$ cat src/rtl/alu_operand_stage.sv
// Register file and operand pipeline register feeding the ALU. Same-cycle
// writebacks are forwarded to the read ports and into held operands during stalls.
module alu_operand_stage #(
  parameter int ADDRESS_WIDTH = 5,
  parameter int DATA_WIDTH    = 32,
  parameter int CTRL_WIDTH    = 3
) (
  input  logic                     clk,
  input  logic                     rst_n,
  input  logic                     in_valid,
  output logic                     in_ready,
  input  logic [ADDRESS_WIDTH-1:0] rs1,
  input  logic [ADDRESS_WIDTH-1:0] rs2,
  input  logic [ADDRESS_WIDTH-1:0] rd,
  input  logic [DATA_WIDTH-1:0]    ImmOp,
  input  logic                     ALUsrc,
  input  logic [CTRL_WIDTH-1:0]    ALUctrl_in,
  input  logic                     RegWrite_in,
  input  logic                     WE3,
  input  logic [ADDRESS_WIDTH-1:0] AD3,
  input  logic [DATA_WIDTH-1:0]    WD3,
  output logic                     out_valid,
  input  logic                     out_ready,
  output logic [DATA_WIDTH-1:0]    ALUop1,
  output logic [DATA_WIDTH-1:0]    ALUop2,
  output logic [CTRL_WIDTH-1:0]    ALUctrl,
  output logic [ADDRESS_WIDTH-1:0] rd_out,
  output logic                     RegWrite_out,
  output logic [DATA_WIDTH-1:0]    a0
);

  localparam int NREGS  = 2 ** ADDRESS_WIDTH;
  localparam int A0_IDX = 10;
  localparam logic [DATA_WIDTH-1:0]    DZERO = {DATA_WIDTH{1'b0}};
  localparam logic [ADDRESS_WIDTH-1:0] AZERO = {ADDRESS_WIDTH{1'b0}};
  localparam logic [CTRL_WIDTH-1:0]    CZERO = {CTRL_WIDTH{1'b0}};

  // Index 0 always reads as zero; otherwise a same-cycle writeback wins over the array.
  function automatic logic [DATA_WIDTH-1:0] bypass_read(
    input logic [ADDRESS_WIDTH-1:0] idx,
    input logic [DATA_WIDTH-1:0]    arr_val,
    input logic                     we,
    input logic [ADDRESS_WIDTH-1:0] ad,
    input logic [DATA_WIDTH-1:0]    wd
  );
    logic [DATA_WIDTH-1:0] res;
    if (idx == AZERO) begin
      res = DZERO;
    end else if (we && (ad == idx)) begin
      res = wd;
    end else begin
      res = arr_val;
    end
    return res;
  endfunction

  logic [DATA_WIDTH-1:0]    rf_q [NREGS];
  logic                     valid_q, valid_d;
  logic [DATA_WIDTH-1:0]    op1_q, op1_d;
  logic [DATA_WIDTH-1:0]    op2_q, op2_d;
  logic [CTRL_WIDTH-1:0]    ctrl_q, ctrl_d;
  logic [ADDRESS_WIDTH-1:0] rd_q, rd_d;
  logic                     rw_q, rw_d;
  logic [ADDRESS_WIDTH-1:0] hrs1_q, hrs1_d;
  logic [ADDRESS_WIDTH-1:0] hrs2_q, hrs2_d;
  logic                     hsrc_q, hsrc_d;
  logic                     accept_s;
  logic                     wb_live_s;
  logic [DATA_WIDTH-1:0]    rdata1_s, rdata2_s;

  assign in_ready  = !valid_q || out_ready;
  assign accept_s  = in_valid && in_ready;
  assign wb_live_s = WE3 && (AD3 != AZERO);
  assign rdata1_s  = bypass_read(rs1, rf_q[rs1], WE3, AD3, WD3);
  assign rdata2_s  = bypass_read(rs2, rf_q[rs2], WE3, AD3, WD3);

  // Register file writeback, independent of the handshake.
  always_ff @(posedge clk or negedge rst_n) begin
    if (!rst_n) begin
      for (int i = 0; i < NREGS; i++) begin
        rf_q[i] <= DZERO;
      end
    end else if (wb_live_s) begin
      rf_q[AD3] <= WD3;
    end else begin
      rf_q[AZERO] <= DZERO;
    end
  end

  // Pipeline next state: reload on accept, otherwise drain and refresh held operands.
  always_comb begin
    valid_d = valid_q;
    op1_d   = op1_q;
    op2_d   = op2_q;
    ctrl_d  = ctrl_q;
    rd_d    = rd_q;
    rw_d    = rw_q;
    hrs1_d  = hrs1_q;
    hrs2_d  = hrs2_q;
    hsrc_d  = hsrc_q;
    if (accept_s) begin
      valid_d = 1'b1;
      op1_d   = rdata1_s;
      op2_d   = ALUsrc ? ImmOp : rdata2_s;
      ctrl_d  = ALUctrl_in;
      rd_d    = rd;
      rw_d    = RegWrite_in;
      hrs1_d  = rs1;
      hrs2_d  = rs2;
      hsrc_d  = ALUsrc;
    end else begin
      if (valid_q && out_ready) begin
        valid_d = 1'b0;
      end else begin
        valid_d = valid_q;
      end
      if (valid_q && wb_live_s && (AD3 == hrs1_q)) begin
        op1_d = WD3;
      end else begin
        op1_d = op1_q;
      end
      if (valid_q && wb_live_s && !hsrc_q && (AD3 == hrs2_q)) begin
        op2_d = WD3;
      end else begin
        op2_d = op2_q;
      end
    end
  end

  // Operand pipeline register.
  always_ff @(posedge clk or negedge rst_n) begin
    if (!rst_n) begin
      valid_q <= 1'b0;
      op1_q   <= DZERO;
      op2_q   <= DZERO;
      ctrl_q  <= CZERO;
      rd_q    <= AZERO;
      rw_q    <= 1'b0;
      hrs1_q  <= AZERO;
      hrs2_q  <= AZERO;
      hsrc_q  <= 1'b0;
    end else begin
      valid_q <= valid_d;
      op1_q   <= op1_d;
      op2_q   <= op2_d;
      ctrl_q  <= ctrl_d;
      rd_q    <= rd_d;
      rw_q    <= rw_d;
      hrs1_q  <= hrs1_d;
      hrs2_q  <= hrs2_d;
      hsrc_q  <= hsrc_d;
    end
  end

  assign out_valid    = valid_q;
  assign ALUop1       = op1_q;
  assign ALUop2       = op2_q;
  assign ALUctrl      = ctrl_q;
  assign rd_out       = rd_q;
  assign RegWrite_out = rw_q;

  generate
    if (NREGS > A0_IDX) begin : g_a0
      assign a0 = rf_q[A0_IDX];
    end else begin : g_no_a0
      assign a0 = DZERO;
    end
  endgenerate

endmodule

$ cat config.mk
export PLATFORM = ihp-sg13g2
export DESIGN_NAME = alu_operand_stage
export DESIGN_NICKNAME = d
export VERILOG_FILES = /design/src/rtl/alu_operand_stage.sv
export SDC_FILE = /design/constraint.sdc
export NUM_CORES = 2
export LEC_CHECK = 0
export ABC_CLOCK_PERIOD_IN_PS = 3700
export BUFFER_PORTS_ARGS = -buffer_cell sg13g2_buf_2
export CAP_MARGIN = 20
export CORE_UTILIZATION = 50
export CTS_BUF_LIST = sg13g2_buf_8
export DETAILED_ROUTE_END_ITERATION = 8
export GPL_ROUTABILITY_DRIVEN = 0
export HOLD_SLACK_MARGIN = 0.15
export PLACE_DENSITY = 0.79
export RECOVER_POWER = 100
export SLEW_MARGIN = 10
export SYNTH_ARGS = -nofsm -noshare
export SYNTH_HDL_FRONTEND = slang
export SYNTH_SLANG_ARGS = --single-unit
export TNS_END_PERCENT = 1
$ cat constraint.sdc
create_clock -name clk -period 3.7 [get_ports clk]
set_clock_uncertainty 0.1 [all_clocks]
set_input_delay 0.74 -clock clk [delete_from_list [all_inputs] [get_ports clk]]
set_output_delay 0.74 -clock clk [all_outputs]
set_load 0.01 [all_outputs]
==> results.yml <==
die:
  die_y_microns: 500.5
  coreArea_sq_um: 214500
  start_util_pct: 50.51
  die_w_microns: 500.5
  placementRows: 122
  io-pin-count: 201
  die-area_sq_um: 250500
  taps: 0
logic_synthesis:
  yosys_warnings: 1
  synth_cells: 4708
  synth_top_cell_area_share_pct: 48.70
  synth_ff_type: "dfrbpq_1"
  synth_largest_area_cell: "dfrbpq_1"
  yosysSeqAreaShare_pct: 48.70
  synth.top_cells.by_count: "mux2_1, dfrbpq_1, o21ai_1"
  synth_top_cells_by_area: "dfrbpq_1, mux2_1, mux4_1"
  synth_cell_types: 38
  ys_seq_elements: 1077
  syn_area_sq_um: 108300
  yosysMostFrequentCell: "mux2_1"
  postSynthAreaPerCell_sq_um: 23.01
  syn_nets: 4802
outcome:
  violations: "max-fanout violations"
  status: "complete, but fails checks"
clock_network:
  cts_resized: 0
  cts_buffer_depth: 4
  worstSkewPairLatency_ns: 0.48
  clock-root-buffer: "buf_8"
  cts_setup_buffers: 0
  postCtsHoldBufs: 0
  h-tree-depth: 5
  clk_pin_slew_ns: 0.03
  cts_num_sinks: 1077
  cts_buffers: 184
  cts_tree: "done"
setup_path:
  crit_required_ns: 3.94
  path_class: "in -> reg"
  endpoint_kind: "flip-flop"
  arrival_ns: 3.17
  cp-start-kind: "input port"
  path_max_fanout: 8
drt:
  via_per_inst: 8.382
  vias: 45460
  routedWlPerCell_microns: 53.29
  drc: 0
  dr.pass1.iters: 5
  ant_nets: 0
  wirelength_mm: 289.0
  drtIter0Drc: 4261
finish:
  area_growth_pct: 4.703
  final_nets: 5512
  antenna_cells: 0
  drive_above_1_share_pct: 6.158
sta:
  drv_fanout: 1
  timing.fmax_ghz: 0.3414
  holdWs_ns: 0.1927
  period_share_pct: 79.16
  min_period_ns: 2.929
  slew_headroom_pct: 52.14
  fin_tns_setup_ns: 0
  finalSetupViolCount: 0
  hold_viol: 0
  maxSlewViolCount: 0
  worstMarginPinSlew_ns: 1.200
  rsz0062_at_grt: "no"
pwr:
  p_leak_uw: 7.092
  ir_drop_mv: 5.381
  powerDensity_nw_per_um2: 275.7
job:
  maxCapViolations: 0
grt:
  grt_max_degree: 17
  grt_pass1_wl_mm: 402.0
  antenna_found_initial: 6
  overflow: 0
  grt_pass1_vias: 43640
  grt_usage_pct: 14.40
placement:
  port_buffers: 200
  dp_hpwl_mm: 218.2
hold_path:
  hold_class: "reg -> reg"
[worst max-delay path: stages]
cell and delay (ns):
buf_1 0.07, buf_1 0.18, nor2b_1 0.14, nand2_1 0.23, nor2b_1 0.75, buf_1 0.48, buf_1 0.34, mux2_1 0.23
[cells in the final DEF, fill, tap and decap left out, drive strengths merged, types with 13 or more instances in the layout]
| cell type | Yosys | routed |
|---|---|---|
| nand4 | 35 | 35 |
| or4 | 21 | 21 |
| mux2 | 1190 | 1190 |
| a22oi | 187 | 187 |
| or2 | 28 | 28 |
| and2 | 14 | 14 |
| xor2 | 14 | 14 |
| nor2 | 160 | 160 |
| nand3 | 57 | 57 |
| nor3 | 32 | 32 |
| nand2 | 96 | 96 |
| nor4 | 13 | 13 |
| mux4 | 294 | 294 |
| o21ai | 380 | 380 |
| dfrbpq | 1077 | 1077 |
| buf | 596 | 1312 |
| nand2b | 282 | 282 |
| a21oi | 32 | 32 |
| inv | 15 | 15 |
| nor2b | 49 | 49 |
| a221oi | 98 | 98 |
| a21o | 17 | 17 |
[flip-flops by register name, summed over array words and instances, names as in the netlist, 3 cells and up]
| signal | flops |
|---|---|
| hrs1_q | 5 |
| a0 | 32 |
| rd_out | 5 |
| ALUop1 | 32 |
| rf_q | 960 |
| ALUctrl | 3 |
| hrs2_q | 5 |
| ALUop2 | 32 |
[per-layer routing]
metal / global-route usage [%] / wire (microns) / up-vias
Metal1: - / - / 19990
Metal2: 32.72 / 129100 / 22430
Metal3: 23.59 / 131400 / 2906
Metal4: 2.110 / 26950 / 132
Metal5: 0.1041 / 1623 / -
[metrics by stage]
stage          utilization (%)  setup slack, ns  instances  power (uW)  area, sq um
6_report                 52.89           0.7712       5424       31280       113400
5_1_grt                  52.89           0.8158       5424       32000       113400
4_1_cts                  53.22            1.110       5424       31050       114200
3_5_place_dp             51.11           0.5594       5232       24330       109600
3_3_place_gp             51.11           0.6081       5232       24150       109600
2_1_floorplan                -            1.746       4708       22820       108300
[final cells by class]
| class | instances | area (sq um) |
|---|---|---|
| repair buffers | 1120 | 8419 |
| fillers | 10970 | 101100 |
| inverters | 15 | 81.65 |
| multi-input cells | 3020 | 47650 |
| flip-flops and latches | 1077 | 52760 |
| clock buffers | 192 | 4529 |
[kinds of logic after synthesis]
group,count (synthesis),share of synthesized area [%]
flip-flops,1077,48.70
AO/OA/AOI/OAI,714,6.850
AND/OR/NAND/NOR,804,6.628
buffers and inverters,611,7.313
XOR/XNOR,18,0.2412
multiplexers,1484,30.27
[power by group]
group          total [uW]  switching, uW  internal [uW]
Sequential          19900           1250          18600
Clock                6970           3140           3830
Combinational        4420           1920           2500
Total               31300           6300          25000
[worst paths after layout]
path | depth (start not counted) | endpoint | slack [ns] | from
max | 8 | rf_q[964]$_DFFE_PN0P_ | 0.77 | AD3[1]
min | 2 | ALUop1[31]$_DFFE_PN0P_ | 0.19 | ALUop1[31]$_DFFE_PN0P_
max reg2reg | 9 | ALUop2[19]$_DFFE_PN0P_ | 1.09 | out_valid$_DFFE_PN0P_
min reg2reg | 2 | ALUop1[31]$_DFFE_PN0P_ | 0.19 | ALUop1[31]$_DFFE_PN0P_
max in group asynchronous | 6 | rf_q[40]$_DFFE_PN0P_ | 1.16 | rst_n
min in group asynchronous | 1 | a0[15]$_DFFE_PN0P_ | 0.73 | rst_n
(Power assumes the default switching activity.)
